File: src/rtl/poly_note_tracker_if.sv
// Purpose : bundles the scan-code input, mix controls and voice outputs of poly_note_tracker.
// Latency : n/a (wires only).
// Backpressure: none; code_valid is a one-cycle strobe and the tracker always accepts it.
// Ports   : code/code_valid/dual/off (+ oct_up/oct_dn when NOTE_OCTAVE_EN) in,
//           voice_freq/voice_act/mix_freq/overflow out (slave = tracker side).
interface poly_note_tracker_if #(
    parameter int VOICES = 2,
    parameter int FW     = 16
);
    logic [7:0]           code;
    logic                 code_valid;
    logic                 dual;
    logic                 off;
`ifdef NOTE_OCTAVE_EN
    logic                 oct_up;
    logic                 oct_dn;
`endif
    logic [VOICES*FW-1:0] voice_freq;
    logic [VOICES-1:0]    voice_act;
    logic [FW-1:0]        mix_freq;
    logic                 overflow;

    modport master (
        output code, code_valid, dual, off,
`ifdef NOTE_OCTAVE_EN
        output oct_up, oct_dn,
`endif
        input  voice_freq, voice_act, mix_freq, overflow
    );

    modport slave (
        input  code, code_valid, dual, off,
`ifdef NOTE_OCTAVE_EN
        input  oct_up, oct_dn,
`endif
        output voice_freq, voice_act, mix_freq, overflow
    );
endinterface

File: src/rtl/poly_note_tracker.sv
// Purpose : decodes PS/2 make/break bytes into VOICES held-note slots with age ranks and a mixed frequency.
// Latency : slot/voice_act/overflow update 1 cycle after the final byte strobe; frequencies combinational from slots.
// Backpressure: none; every code_valid byte is consumed in its cycle.
// Ports   : clk, clrn (async active-low), bus (poly_note_tracker_if.slave).
// Option  : define NOTE_OCTAVE_EN to add oct_up/oct_dn and a saturating octave in {-1,0,+1}.
module poly_note_tracker #(
    parameter int VOICES = 2,
    parameter int FW     = 16
) (
    input  logic               clk,
    input  logic               clrn,
    poly_note_tracker_if.slave bus
);
    typedef enum logic [1:0] {IDLE, BRK, EXT, EXTBRK} state_t;

    state_t            state;
    logic [3:0]        slot_note [VOICES];
    // rank 0 = oldest; active slots always hold ranks 0..n_act-1
    logic [1:0]        slot_rank [VOICES];
    logic [VOICES-1:0] slot_act;
    logic              ovf_q;
`ifdef NOTE_OCTAVE_EN
    logic signed [1:0] octave;
`endif

    // {mapped, table index}
    function automatic logic [4:0] lookup(input logic [7:0] c);
        case (c)
            8'h16: lookup = {1'b1, 4'd0};
            8'h1E: lookup = {1'b1, 4'd1};
            8'h26: lookup = {1'b1, 4'd2};
            8'h25: lookup = {1'b1, 4'd3};
            8'h2E: lookup = {1'b1, 4'd4};
            8'h36: lookup = {1'b1, 4'd5};
            8'h3D: lookup = {1'b1, 4'd6};
            8'h3E: lookup = {1'b1, 4'd7};
            8'h46: lookup = {1'b1, 4'd8};
            8'h45: lookup = {1'b1, 4'd9};
            8'h4E: lookup = {1'b1, 4'd10};
            8'h55: lookup = {1'b1, 4'd11};
            default: lookup = 5'd0;
        endcase
    endfunction

    function automatic logic [9:0] freq_of(input logic [3:0] idx);
        case (idx)
            4'd0:    freq_of = 10'd357;
            4'd1:    freq_of = 10'd378;
            4'd2:    freq_of = 10'd401;
            4'd3:    freq_of = 10'd425;
            4'd4:    freq_of = 10'd450;
            4'd5:    freq_of = 10'd477;
            4'd6:    freq_of = 10'd505;
            4'd7:    freq_of = 10'd535;
            4'd8:    freq_of = 10'd567;
            4'd9:    freq_of = 10'd601;
            4'd10:   freq_of = 10'd636;
            default: freq_of = 10'd674;
        endcase
    endfunction

    logic          map_ok;
    logic [3:0]    map_idx;
    logic          held_hit;
    logic [1:0]    held_slot, held_rank;
    logic          free_found;
    logic [1:0]    free_slot, oldest_slot;
    logic [2:0]    n_act;

    always_comb begin
        {map_ok, map_idx} = lookup(bus.code);
        held_hit    = 1'b0;
        held_slot   = 2'd0;
        held_rank   = 2'd0;
        free_found  = 1'b0;
        free_slot   = 2'd0;
        oldest_slot = 2'd0;
        n_act       = 3'd0;
        for (int i = 0; i < VOICES; i++) begin
            if (slot_act[i]) begin
                n_act = n_act + 3'd1;
                if (slot_note[i] == map_idx) begin
                    held_hit  = 1'b1;
                    held_slot = 2'(i);
                    held_rank = slot_rank[i];
                end
                if (slot_rank[i] == 2'd0)
                    oldest_slot = 2'(i);
            end
        end
        // descending scan so the lowest free index wins
        for (int i = VOICES - 1; i >= 0; i--) begin
            if (!slot_act[i]) begin
                free_found = 1'b1;
                free_slot  = 2'(i);
            end
        end
    end

    always_ff @(posedge clk or negedge clrn) begin
        if (!clrn) begin
            state    <= IDLE;
            slot_act <= '0;
            ovf_q    <= 1'b0;
            for (int i = 0; i < VOICES; i++) begin
                slot_note[i] <= 4'd0;
                slot_rank[i] <= 2'd0;
            end
`ifdef NOTE_OCTAVE_EN
            octave   <= 2'sd0;
`endif
        end else begin
            ovf_q <= 1'b0;
`ifdef NOTE_OCTAVE_EN
            if (bus.oct_up && !bus.oct_dn && octave != 2'sd1)
                octave <= octave + 2'sd1;
            else if (bus.oct_dn && !bus.oct_up && octave != -2'sd1)
                octave <= octave - 2'sd1;
`endif
            if (bus.code_valid) begin
                case (state)
                    IDLE: begin
                        if (bus.code == 8'hF0)
                            state <= BRK;
                        else if (bus.code == 8'hE0)
                            state <= EXT;
                        else if (map_ok && !held_hit) begin
                            if (free_found) begin
                                for (int i = 0; i < VOICES; i++) begin
                                    if (2'(i) == free_slot) begin
                                        slot_act[i]  <= 1'b1;
                                        slot_note[i] <= map_idx;
                                        slot_rank[i] <= n_act[1:0];
                                    end
                                end
                            end else begin
                                // all slots busy: steal the oldest, everyone else ages by one
                                ovf_q <= 1'b1;
                                for (int i = 0; i < VOICES; i++) begin
                                    if (2'(i) == oldest_slot) begin
                                        slot_note[i] <= map_idx;
                                        slot_rank[i] <= 2'(VOICES - 1);
                                    end else begin
                                        slot_rank[i] <= slot_rank[i] - 2'd1;
                                    end
                                end
                            end
                        end
                    end
                    BRK: begin
                        state <= IDLE;
                        if (map_ok && held_hit) begin
                            for (int i = 0; i < VOICES; i++) begin
                                if (2'(i) == held_slot) begin
                                    slot_act[i]  <= 1'b0;
                                    slot_rank[i] <= 2'd0;
                                end else if (slot_act[i] && slot_rank[i] > held_rank) begin
                                    slot_rank[i] <= slot_rank[i] - 2'd1;
                                end
                            end
                        end
                    end
                    EXT:     state <= (bus.code == 8'hF0) ? EXTBRK : IDLE;
                    default: state <= IDLE;
                endcase
            end
        end
    end

    logic [FW-1:0]   vf_raw [VOICES];
    logic [FW+1:0]   sum, avg;
    logic [FW-1:0]   newest, mix;
    logic [VOICES*FW-1:0] vf_packed;

    always_comb begin
        sum       = '0;
        newest    = '0;
        vf_packed = '0;
        for (int i = 0; i < VOICES; i++) begin
            vf_raw[i] = FW'(freq_of(slot_note[i]));
`ifdef NOTE_OCTAVE_EN
            if (octave == 2'sd1)
                vf_raw[i] = vf_raw[i] << 1;
            else if (octave == -2'sd1)
                vf_raw[i] = vf_raw[i] >> 1;
`endif
            if (!slot_act[i])
                vf_raw[i] = '0;
            vf_packed[i*FW +: FW] = vf_raw[i];
            sum = sum + {2'b00, vf_raw[i]};
            if (slot_act[i] && {1'b0, slot_rank[i]} == n_act - 3'd1)
                newest = vf_raw[i];
        end
        case (n_act)
            3'd1:    avg = sum;
            3'd2:    avg = sum >> 1;
            3'd3:    avg = sum / (FW+2)'(3);
            3'd4:    avg = sum >> 2;
            default: avg = '0;
        endcase
        mix = bus.dual ? FW'(avg) : newest;
    end

    assign bus.voice_freq = bus.off ? '0 : vf_packed;
    assign bus.mix_freq   = bus.off ? '0 : mix;
    assign bus.voice_act  = slot_act;
    assign bus.overflow   = ovf_q;
endmodule

File: src/flat_wrapper.sv
// flat-port wrapper written by rule: the top's interface ports become plain ports
module poly_note_tracker_flat 
#(
    parameter int VOICES = 2,
    parameter int FW     = 16
)
  (clk, clrn, bus_code, bus_code_valid, bus_dual, bus_off, bus_voice_freq, bus_voice_act, bus_mix_freq, bus_overflow);
  poly_note_tracker_if #(.VOICES(VOICES), .FW(FW)) bus_i ();
  input  logic clk;
  input  logic clrn;
  input wire logic [$bits(bus_i.code)-1:0] bus_code;
  input wire logic [$bits(bus_i.code_valid)-1:0] bus_code_valid;
  input wire logic [$bits(bus_i.dual)-1:0] bus_dual;
  input wire logic [$bits(bus_i.off)-1:0] bus_off;
  output wire logic [$bits(bus_i.voice_freq)-1:0] bus_voice_freq;
  output wire logic [$bits(bus_i.voice_act)-1:0] bus_voice_act;
  output wire logic [$bits(bus_i.mix_freq)-1:0] bus_mix_freq;
  output wire logic [$bits(bus_i.overflow)-1:0] bus_overflow;
  assign bus_i.code = bus_code;
  assign bus_i.code_valid = bus_code_valid;
  assign bus_i.dual = bus_dual;
  assign bus_i.off = bus_off;
  assign bus_voice_freq = bus_i.voice_freq;
  assign bus_voice_act = bus_i.voice_act;
  assign bus_mix_freq = bus_i.mix_freq;
  assign bus_overflow = bus_i.overflow;
  poly_note_tracker #(.VOICES(VOICES), .FW(FW)) u_core (.clk(clk), .clrn(clrn), .bus(bus_i));
endmodule
File: config.mk
export PLATFORM = asap7
export DESIGN_NAME = poly_note_tracker_flat
export DESIGN_NICKNAME = d
export VERILOG_FILES = /design/src/rtl/poly_note_tracker_if.sv /design/src/rtl/poly_note_tracker.sv /design/src/flat_wrapper.sv
export SDC_FILE = /design/constraint.sdc
export NUM_CORES = 1
export LEC_CHECK = 0
export CORE_MARGIN = 1
export CORE_UTILIZATION = 41
export CORNER = WC
export CTS_CLUSTER_DIAMETER = 50
export DETAILED_ROUTE_END_ITERATION = 16
export DONT_BUFFER_PORTS = 1
export PLACE_DENSITY_LB_ADDON = 0.12
export REMOVE_ABC_BUFFERS = 1
export SLEW_MARGIN = 25
export SYNTH_ARGS = -nofsm -noshare
export SYNTH_HDL_FRONTEND = slang
export SYNTH_SLANG_ARGS = --single-unit
File: constraint.sdc
# times in ps, capacitances in fF
create_clock -name clk -period 991 [get_ports clk]
set_input_delay 198.2 -clock clk [delete_from_list [all_inputs] [get_ports clk]]
set_output_delay 198.2 -clock clk [all_outputs]
set_load 5 [all_outputs]
==> impl_metrics.tcl, run 1 <==
set metrics [dict create \
    final_area_sq_um 53.19 \
    synth_top_cell_area_share_pct 13.47 \
    dpl_cell_area_sq_um 49.35 \
    ir_worst_vdd_uv 421.1 \
    startpoint_type "register" \
    grt_pass1_wl_microns 1788 \
    slew_headroom_pct 55.87 \
    cts_made_buffers 3 \
    worstMarginPinSlew_ps 141.2 \
    avgSynthCellArea_sq_um 0.1088 \
    r2r.worst_path.cells 10 \
    min_period_ps 971.2 \
    reg2reg_from "u_core.slot_note[3]" \
    grt_start_max_net_pins 24 \
    fin_skew_ps 5.601 \
    grt_pass1_vias 3673 \
    ios 64 \
    vias 4001 \
    synth-seq-cells 17 \
    fin_crit_sh_pct 98.01 \
    die_h_microns 12.80 \
    clock_tree.htree_level_count 1 \
    routed_wl_microns 1147 \
    status "finished, final reports clean" \
    fill_cells 672 \
    clkSlewWorstSetupHoldPaths_ps 35 \
    final_nets 498 \
    area_delta_synth_final_pct 11.15 \
    slew_violations 0 \
    multi_input_area_sq_um 35.84 \
    ant_nets 0 \
    dpl_worst_slack_ps 48.13 \
    synth.distinct_cells 47 \
    power_density_nw_per_um2 1048 \
    setup_violations 0 \
    fp-row-count 39 \
    dieArea_sq_um 163.9 \
    crit_required_ps 793 \
    final_util_pct 47.00 \
    io_buffer_count 0 \
    fp.coreArea_sq_um 113.2 \
    whs_ps 83.42 \
    rrSetupSlack_ps 438 \
    cts_root_buf "BUFx4" \
    worstPathArrival_ps 773 \
    globalplace.congestion 0.5793 \
    synthCells 440 \
    antenna_cells 0 \
    cap_violations 0 \
    min_path_type "in2async" \
    synth_seq_area_share_pct 13.47 \
    ys_async_sr_fraction_pct 100.0 \
    grtUsageTotal_pct 8.296 \
    critPathCapture "bus_mix_freq[9]" \
    grt_overflow 0 \
    fin_ws_ps 19.76 \
    firstDrtPassIters 3 \
    clockBufferDepth 2 \
    path_max_fanout 5 \
    hold_viol 0 \
    crit_path_end_kind "primary output" \
    yosys.area.top_type "DFFASRHQNx1" \
    max_freq_ghz 1.030 \
    drive_above_1_share_pct 40.87 \
    drc 0 \
    path_class "reg2out" \
    detailed_place_hpwl_microns 892.1 \
    insertion_delay_ps 75 \
    synthTopCellsByArea "DFFASRHQNx1 13%, AO21x1 7.3%, XNOR2x2 6.7%" \
    p_leak_nw 743.4 \
    drt_iter0_drc 120 \
    reg2reg_to "u_core.slot_rank[2]" \
    die_w_microns 12.80 \
    tritoncts "built" \
    synthFlopType "DFFASRHQNx1" \
    startpoint "u_core.slot_note[5]" \
    yosys_warnings 1 \
    start_util_pct 42.29 \
    synth_area_sq_um 47.85 \
    avgViaCountPerCell 7.145 \
    cts_num_sinks 17 \
    seqCellArea_sq_um 6.444 \
    wire_per_inst_microns 2.048 \
]
metal layers:
| metal | vias to the layer above | GRT usage (%) | part of all wire, % | wire length (microns) |
|---|---|---|---|---|
| M7 | - | 0 | 0 | 0 |
| M5 | 0 | 1.405 | 2.3 | 26 |
| M4 | 33 | 1.530 | 7.1 | 82 |
| M6 | 0 | 0 | 0 | 0 |
| M1 | 1563 | - | - | - |
| M2 | 2208 | 19.10 | 40 | 456 |
| M3 | 197 | 17.85 | 51 | 581 |
timing repair:
action / in CTS / in global routing
hold buffers: 0 / 0
pin swaps: 9 / 12
setup buffers: 22 / 10
gates resized for setup: 10 / 7
cloned: 0 / 0
setup endpoints to repair: 4 / 4
per-stage QoR:
stage           power (W)  instances  setup TNS [ps]
6_report       0.00005571        560               0
5_1_grt        0.00005800        560          -2.696
4_1_cts        0.00005499        548               0
3_5_place_dp   0.00004060        522               0
3_3_place_gp   0.00004050        522               0
2_1_floorplan  0.00003736        424          -352.0
registers in the layout (all words and copies together) (netlist names):
name,cells
u_core.bus.overflow,1
u_core.slot_rank,4
u_core.slot_note,8
u_core.state,2
u_core.bus.voice_act,2
how the worst min path moves through the flow:
| stage | from | to | slack, ps | cells after the start |
|---|---|---|---|---|
| floorplan | u_core.slot_rank[1] | u_core.slot_rank[1] | 115 | 1 |
| global placement | u_core.slot_rank[1] | u_core.slot_rank[1] | 126 | 1 |
| detailed placement | u_core.slot_rank[1] | u_core.slot_rank[1] | 126 | 1 |
| CTS | clrn | u_core.state[1] | 84 | 0 |
| global route | clrn | u_core.state[1] | 81 | 0 |
| finish | clrn | u_core.state[1] | 83 | 0 |
final cells by class:
| cell class | count | share of cell area [%] |
|---|---|---|
| well taps | 78 | 4.276 |
| repair buffers | 54 | 8.416 |
| tie cells | 35 | 2.878 |
| multi-input cells | 326 | 67.38 |
| flip-flops and latches | 17 | 12.12 |
| inverters | 46 | 3.975 |
| clock buffers | 4 | 0.9594 |
synth_stat cells, types with 3 or more instances:
master and n:
INVx1 43, AO21x1 40, BUFx2 39, AND3x1 34
AND2x2 32, NAND2x1 27, OA21x2 26, XNOR2x2 20
NOR2x1 19, DFFASRHQNx1 17, OA211x2 15, AO221x1 13
OR3x1 13, AND4x1 11, OR2x2 11, BUFx3 9
MAJx2 8, NAND3x1 7, AO32x1 6, AOI21x1 6
OAI21x1 5, AOI211x1 3, AOI22x1 3, INVx2 3
XOR2x2 3
worst max-delay path: stages (launching register included):
cell         delay [ps]
DFFASRHQNx1         118
BUFx3                46
AO21x1               36
XNOR2x2              50
NAND3x1              22
MAJx2                45
MAJx2                42
MAJx2                45
MAJx2                48
INVx2                14
MAJx2                36
FAx1                 75
OA211x2              61
INVx2                13
AND3x4               47
where the power goes:
part | internal, W | switching [W]
clock | 0.00000757 | 0.00000547
combinational | 0.0000136 | 0.0000168
sequential | 0.0000107 | 0.000000775
cells by family after synthesis:
| group | after synthesis | synth area share, % |
|---|---|---|
| AOI/OAI and AO/OA | 129 | 30.99 |
| buffers and inverters | 95 | 12.19 |
| and+or+nand+nor | 162 | 31.69 |
| adders and majority gates | 10 | 3.047 |
| other | 2 | 0.1828 |
| xor gates and xnor gates | 25 | 8.440 |
| DFF | 17 | 13.47 |
placed cells by master (no fill, tap or decap), drive strengths merged:
master | netlist | layout
BUF | 49 | 58
INV | 46 | 46
AO21 | 41 | 41
AND3 | 34 | 34
AND2 | 32 | 32
NAND2 | 28 | 28
OA21 | 26 | 26
XNOR2 | 22 | 22
NOR2 | 20 | 20
TIELO | 1 | 18
DFFASRHQN | 17 | 17
TIEHI | 1 | 17
OA211 | 15 | 15
OR3 | 13 | 13
AO221 | 13 | 13
AND4 | 13 | 13
OR2 | 11 | 11
MAJ | 8 | 8
NAND3 | 7 | 7
AO32 | 7 | 7
AOI21 | 6 | 6
OAI21 | 5 | 5
AOI22 | 3 | 3
AOI211 | 3 | 3
XOR2 | 3 | 3
OA31 | 2 | 2
OAI22 | 2 | 2
FA | 2 | 2
OA221 | 1 | 1
NOR3 | 1 | 1
AO31 | 1 | 1
AO33 | 1 | 1
OR4 | 1 | 1
AND5 | 1 | 1
OR5 | 1 | 1
AO22 | 1 | 1
AO211 | 1 | 1
OA22 | 1 | 1
(Power assumes the default switching activity.)
==> run 2: changes to the inputs <==
--- a/config.mk
+++ b/config.mk
@@ -5,6 +5,7 @@
 export SDC_FILE = /design/constraint.sdc
 export NUM_CORES = 1
 export LEC_CHECK = 0
+export ABC_AREA = 1
 export CORE_MARGIN = 1
 export CORE_UTILIZATION = 41
 export CORNER = WC
==> run 2 against run 1 <==
  * Synthesized cell count rose by 22%
  * Area after synthesis up 16%
  * Die area increased by 13%
  * Largest cell class unchanged
==> impl_metrics.tcl, run 2 <==
set metrics [dict create \
    dpl.cell_count 622 \
    comb_power_share_pct 84.4 \
    fin_ws_ps 34.02 \
    wire_per_inst_microns 1.882 \
    ant_nets 0 \
    area_delta_synth_final_pct 7.850 \
    multi_input_area_sq_um 43.04 \
    yosys.area.top_type "NOR2x1" \
    final_nets 582 \
    regMostFlops "u_core.slot_note" \
    clkSlewWorstSetupHoldPaths_ps 33 \
    power.switching_w 0.0001179 \
    path_class "reg2out" \
    fp.coreArea_sq_um 131.7 \
    antenna_cells 0 \
    max_freq_ghz 1.045 \
    seq_power_share_pct 10.3 \
    power_density_nw_per_um2 3384 \
    r2r.worst_path.cells 11 \
    cts_root_buf "BUFx4" \
    largest_reg_flops 8 \
    fin_cells 650 \
    startpoint_type "register" \
    cts_num_sinks 17 \
    synth.distinct_cells 37 \
    grt_overflow 0 \
    dr_wl_m3_microns 628 \
    synth_seq_area_share_pct 11.60 \
    firstDrtPassIters 3 \
    grt_start_max_net_pins 18 \
    synthTopCellsByArea "NOR2x1 12%, DFFASRHQNx1 12%, OAI21x1 11%" \
    crit_required_ps 793 \
    fin_crit_sh_pct 96.57 \
    avgViaCountPerCell 6.620 \
    final_cell_mix "75 x NOR2x1, 64 x NAND2x1, 60 x INVx1" \
    cap_violations 0 \
    dieArea_sq_um 186.0 \
    clock_tree.htree_level_count 1 \
    synth_area_sq_um 55.54 \
    synthTopCellsByCount "77 x NOR2x1, 66 x NAND2x1, 65 x INVx1" \
    fin_skew_ps 3.961 \
    slew_violations 0 \
    die_w_microns 13.64 \
    final_util_pct 45.49 \
    globalplace.congestion 0.5421 \
    drt_iter0_drc 52 \
    path_max_fanout 7 \
    worstMarginPinSlew_ps 171.3 \
    hold_viol 0 \
    setup_violations 0 \
    detailed_place_hpwl_microns 1039 \
    yosysMostFrequentCell "NOR2x1" \
    reg2reg_to "u_core.bus.voice_act[1]" \
    reg_top3 "u_core.slot_note x8, u_core.slot_rank x4" \
    dpl_worst_slack_ps 57.06 \
    fill_cells 779 \
    min_path_type "in2async" \
    io_buffer_count 0 \
    ys_async_sr_fraction_pct 100.0 \
    status "finished, final reports clean" \
    ir_worst_vdd_uv 1166 \
    grt_busiest_layer "M2" \
    drive_above_1_share_pct 23.67 \
    drc 0 \
    worstPathArrival_ps 759 \
    grt_use_m3_pct 17.67 \
    p_sw_share_pct 58.19 \
    reg2reg_from "u_core.slot_note[2]" \
    grt_util_m4_pct 1.837 \
    seqCellArea_sq_um 6.444 \
    p_clk_share_pct 5.3 \
    insertion_delay_ps 75 \
    wl_m4_microns 94 \
    die_h_microns 13.64 \
    routed_wl_microns 1223 \
    tritoncts "built" \
    p_leak_nw 669.6 \
    clockBufferDepth 2 \
    min_period_ps 957.0 \
    grt_pass1_wl_microns 1949 \
    drt-m2-wl_microns 473 \
    synthCells 536 \
    setup_tns_ps 0 \
    fp-row-count 42 \
    slew_headroom_pct 46.47 \
    grtUsageTotal_pct 8.191 \
    grt_pass1_vias 4057 \
    rrSetupSlack_ps 425 \
    synth-seq-cells 17 \
    vias 4303 \
    synth_top_cell_area_share_pct 12.13 \
    intPower_w 0.00008408 \
    crit_path_end_kind "primary output" \
    ios 64 \
    rsz0062_at_grt "no" \
    final_common_cell "NOR2x1" \
    start_util_pct 42.18 \
    cts_made_buffers 3 \
    grt.m2_usage_pct 18.28 \
    synthFlopType "DFFASRHQNx1" \
    avgSynthCellArea_sq_um 0.1036 \
    yosys_warnings 1 \
]
## run 2: logic make-up after synthesis
logic type               synth area share, %
AND/OR/NAND/NOR                        39.49
buffers and inverters                  11.37
flip-flops                             11.60
AO/OA/AOI/OAI                          32.92
adder cells (fa/ha/maj)               0.9714
other                                 0.1575
XOR/XNOR                               3.492
## run 2: area by class of cell
type / count / area share [%]
multi-input cells: 404 / 71.86
repair buffers: 34 / 4.503
flip-flops and latches: 17 / 10.76
tie cells: 35 / 2.556
inverters: 72 / 5.599
clock buffers: 4 / 0.6329
well taps: 84 / 4.090
## run 2: worst max path at each step
stage / startpoint / to / slack, ps / depth (start not counted)
final: u_core.slot_note[0] / bus_mix_freq[8] / 34 / 16
after floorplan: u_core.bus.voice_act[0] / bus_mix_freq[8] / -11 / 11
after detailed placement: u_core.slot_note[4] / bus_mix_freq[8] / 57 / 14
after global routing: u_core.slot_note[4] / bus_mix_freq[8] / 0.5 / 15
after global placement: u_core.slot_note[4] / bus_mix_freq[8] / 70 / 14
after CTS: u_core.slot_note[6] / bus_mix_freq[8] / 2 / 14
## run 2: timing repair
action | CTS | global route
setup buffers | 6 | 18
cloned | 0 | 0
hold buffers | 0 | 0
endpoints found under the hold margin | 0 | 0
endpoints found under the setup margin | 2 | 2
pin swaps | 3 | 13
gates resized for setup | 4 | 12
## run 2: worst max-delay path, stage by stage, from the launching register on
cell,delay (ps)
DFFASRHQNx1,108
BUFx6f,43
NAND2x1,28
INVx1,26
NOR2x1,28
NAND2x1,26
INVx1,21
OAI21x1,26
XOR2x2,67
OAI21x1,20
AOI21x1,28
NAND2x1,16
AO32x1,51
FAx1,72
BUFx3,39
OA21x2,37
AOI21x1,46
## run 2: metal layers
layer / part of all wire, % / vias up
M7: 0 / -
M6: 0 / 0
M5: 2.2 / 0
M4: 7.7 / 30
M3: 51 / 194
M2: 39 / 2328
M1: - / 1751
## run 2: power groups by stage
stage / logic [W] / registers (W) / clock network [W]
6_report: 0.000171 / 0.0000209 / 0.0000107
5_1_grt: 0.000180 / 0.0000214 / 0.0000115
4_1_cts: 0.000167 / 0.0000210 / 0.0000109
3_5_place_dp: 0.000166 / 0.0000213 / 0
3_3_place_gp: 0.000165 / 0.0000213 / 0
2_1_floorplan: 0.000146 / 0.0000238 / 0
## run 2: metrics by stage
step           cell area, sq um  hold slack, ps  total power, W
2_1_floorplan             53.95           115.6       0.0001696
4_1_cts                   58.03           82.00       0.0001989
6_report                  59.89           83.54       0.0002027
3_5_place_dp              57.12           121.0       0.0001873
3_3_place_gp              57.12           119.8       0.0001868
5_1_grt                   59.89           78.84       0.0002131
==> run 3: changes to the inputs <==
--- a/config.mk
+++ b/config.mk
@@ -7,7 +7,7 @@
 export LEC_CHECK = 0
 export ABC_AREA = 1
 export CORE_MARGIN = 1
-export CORE_UTILIZATION = 41
+export CORE_UTILIZATION = 55
 export CORNER = WC
 export CTS_CLUSTER_DIAMETER = 50
 export DETAILED_ROUTE_END_ITERATION = 16
==> run 3 against run 2 <==
  * Critical path depth unchanged
  * Routed wire length is 3.8% lower
  * Worst setup slack worse by 7.4 ps
  * Non-clock buffer count is 2 higher
  * Flip-flop and latch count unchanged
  * Register-to-register slack improved by 3 ps
  * First-iteration DRC count up 29%
  * Largest cell class unchanged
  * Largest power group unchanged
==> impl_metrics.tcl, run 3 (synthesis gave the netlist of run 2 again) <==
set metrics [dict create \
    wl_m4_microns 119 \
    start_util_pct 57.19 \
    critPathTopFamily "compound AO/OA/AOI/OAI gates" \
    fp-row-count 36 \
    fill_cells 594 \
    cap_violations 0 \
    drive_above_1_share_pct 23.24 \
    drc 0 \
    ir_worst_vdd_uv 1507 \
    final_area_sq_um 59.49 \
    timing.critical_path.cells "NAND2x1, NAND2x1, OA21x2, INVx1, NAND2x1, NOR2x1, BUFx3, NAND2x1, OAI21x1, AOI21x1, NAND2x1, AO32x1, FAx1, BUFx3, OA21x2, AOI21x1" \
    worstPathArrival_ps 766 \
    cts_root_buf "BUFx2" \
    area_delta_synth_final_pct 7.115 \
    grt_start_max_net_pins 18 \
    avgViaCountPerCell 6.984 \
    dpl_worst_slack_ps 63.94 \
    grt_pass1_vias 4104 \
    slew_violations 0 \
    setup_tns_ps 0 \
    die_w_microns 12.05 \
    fin_skew_ps 9.555 \
    cts_made_buffers 3 \
    whs_ps 83.28 \
    hold_viol 0 \
    grtUsageTotal_pct 9.612 \
    grt_overflow 0 \
    startpoint_type "register" \
    die_h_microns 12.05 \
    min_path_type "in2async" \
    largest_reg_flops 8 \
    dpl_cell_area_sq_um 56.77 \
    detailed_place_hpwl_microns 986.5 \
    io_buffer_count 0 \
    dr_wl_m3_microns 586 \
    reg_top3 "u_core.slot_note x8, u_core.slot_rank x4" \
    worstMarginPinSlew_ps 172.1 \
    vias 4470 \
    rsz0062_at_grt "no" \
    path_class "reg2out" \
    fp.coreArea_sq_um 97.10 \
    cpMostUsedCell "NAND2x1" \
    crit_slowest_cell "DFFASRHQNx1" \
    grt_pass1_wl_microns 1895 \
    fin_ws_ps 26.57 \
    cts_num_sinks 17 \
    status "finished, final reports clean" \
    drt-m2-wl_microns 437 \
    antenna_cells 0 \
    power_density_nw_per_um2 3402 \
    path_max_fanout 5 \
    crit_path_end_kind "primary output" \
    final_nets 584 \
    clockBufferDepth 2 \
    fin_crit_sh_pct 97.32 \
    drt_iter0_drc 67 \
    slew_headroom_pct 46.23 \
    critPathBufInv 3 \
    clkSlewWorstSetupHoldPaths_ps 55 \
    ant_nets 0 \
    ios 64 \
    final_common_cell "NOR2x1" \
    globalplace.congestion 0.5741 \
    setup_violations 0 \
    dieArea_sq_um 145.2 \
    regMostFlops "u_core.slot_note" \
    crit_required_ps 793 \
    p_leak_nw 670.0 \
    wire_per_inst_microns 1.838 \
    routed_wl_microns 1176 \
    min_period_ps 964.4 \
    cpPeakStageDelay_ps 121 \
    insertion_delay_ps 70 \
    max_freq_ghz 1.037 \
    tritoncts "built" \
    final_cell_mix "75 x NOR2x1, 66 x NAND2x1, 62 x INVx1" \
    clock_tree.htree_level_count 1 \
    firstDrtPassIters 3 \
]
run 3: cell count changes in the layout (fill, tap and decap cells not counted), sizes merged:
cell  change
BUF       +2
run 3: worst register-to-register path, stage delays in order (launching register included):
cell	delay, ps
DFFASRHQNx1	121
INVx1	57
NAND3x1	45
NAND2x1	21
AOI21x1	31
INVx1	27
NOR2x2	45
OAI21x1	28
AOI21x1	45
NAND2x2	40
OR3x1	60
NAND2x2	20
run 3: what timing repair did:
action                                  in CTS  in global routing
gates resized for setup                      0                  9
hold buffers                                 0                  0
setup buffers                                7                 19
pin swaps                                    2                  9
endpoints found under the setup margin       2                  2
run 3: cell type report:
cell class | instances | area, sq um | area share (%)
timing repair buffer | 36 | 2.741 | 4.608
inverter | 72 | 3.324 | 5.588
clock buffer | 4 | 0.4228 | 0.7108
tie | 35 | 1.531 | 2.574
sequential | 17 | 6.444 | 10.83
multi-input combinational | 404 | 42.92 | 72.16
tap | 72 | 2.100 | 3.529
run 3: worst paths after layout:
path / slack [ps] / endpoint / cells past startpoint / start
max reg2reg: 429 / u_core.bus.voice_act[1] / 11 / u_core.slot_note[2]
min reg2reg: 125 / u_core.state[1] / 2 / u_core.state[1]
max in group asynchronous: 881 / u_core.slot_note[2] / 0 / clrn
min: 83 / u_core.slot_rank[3] / 0 / clrn
min in group clk: 125 / u_core.state[1] / 2 / u_core.state[1]
max: 27 / bus_mix_freq[8] / 16 / u_core.slot_note[5]
run 3: per-layer routing:
layer	track usage [%]	up-vias	share of wire, %
M6	0	0	0
M4	1.901	41	10
M2	23.24	2410	37
M5	1.403	0	2.6
M1	-	1755	-
M7	0	-	0
M3	19.76	264	50
run 3: through the flow:
stage                     total power [W]  utilization [%]  std cells
after floorplan                 0.0001696                -        528
after global placement          0.0001850            58.47        610
after detailed placement        0.0001869            58.47        610
after CTS                       0.0001989            59.46        621
after global routing            0.0002112            61.26        640
final                           0.0002024            61.26        640
run 3: report_power, final:
group,internal (W),leakage (nW),switching (W)
combinational,0.0000614,628,0.000108
sequential,0.0000166,34.7,0.00000438
clock,0.00000574,7.07,0.00000539
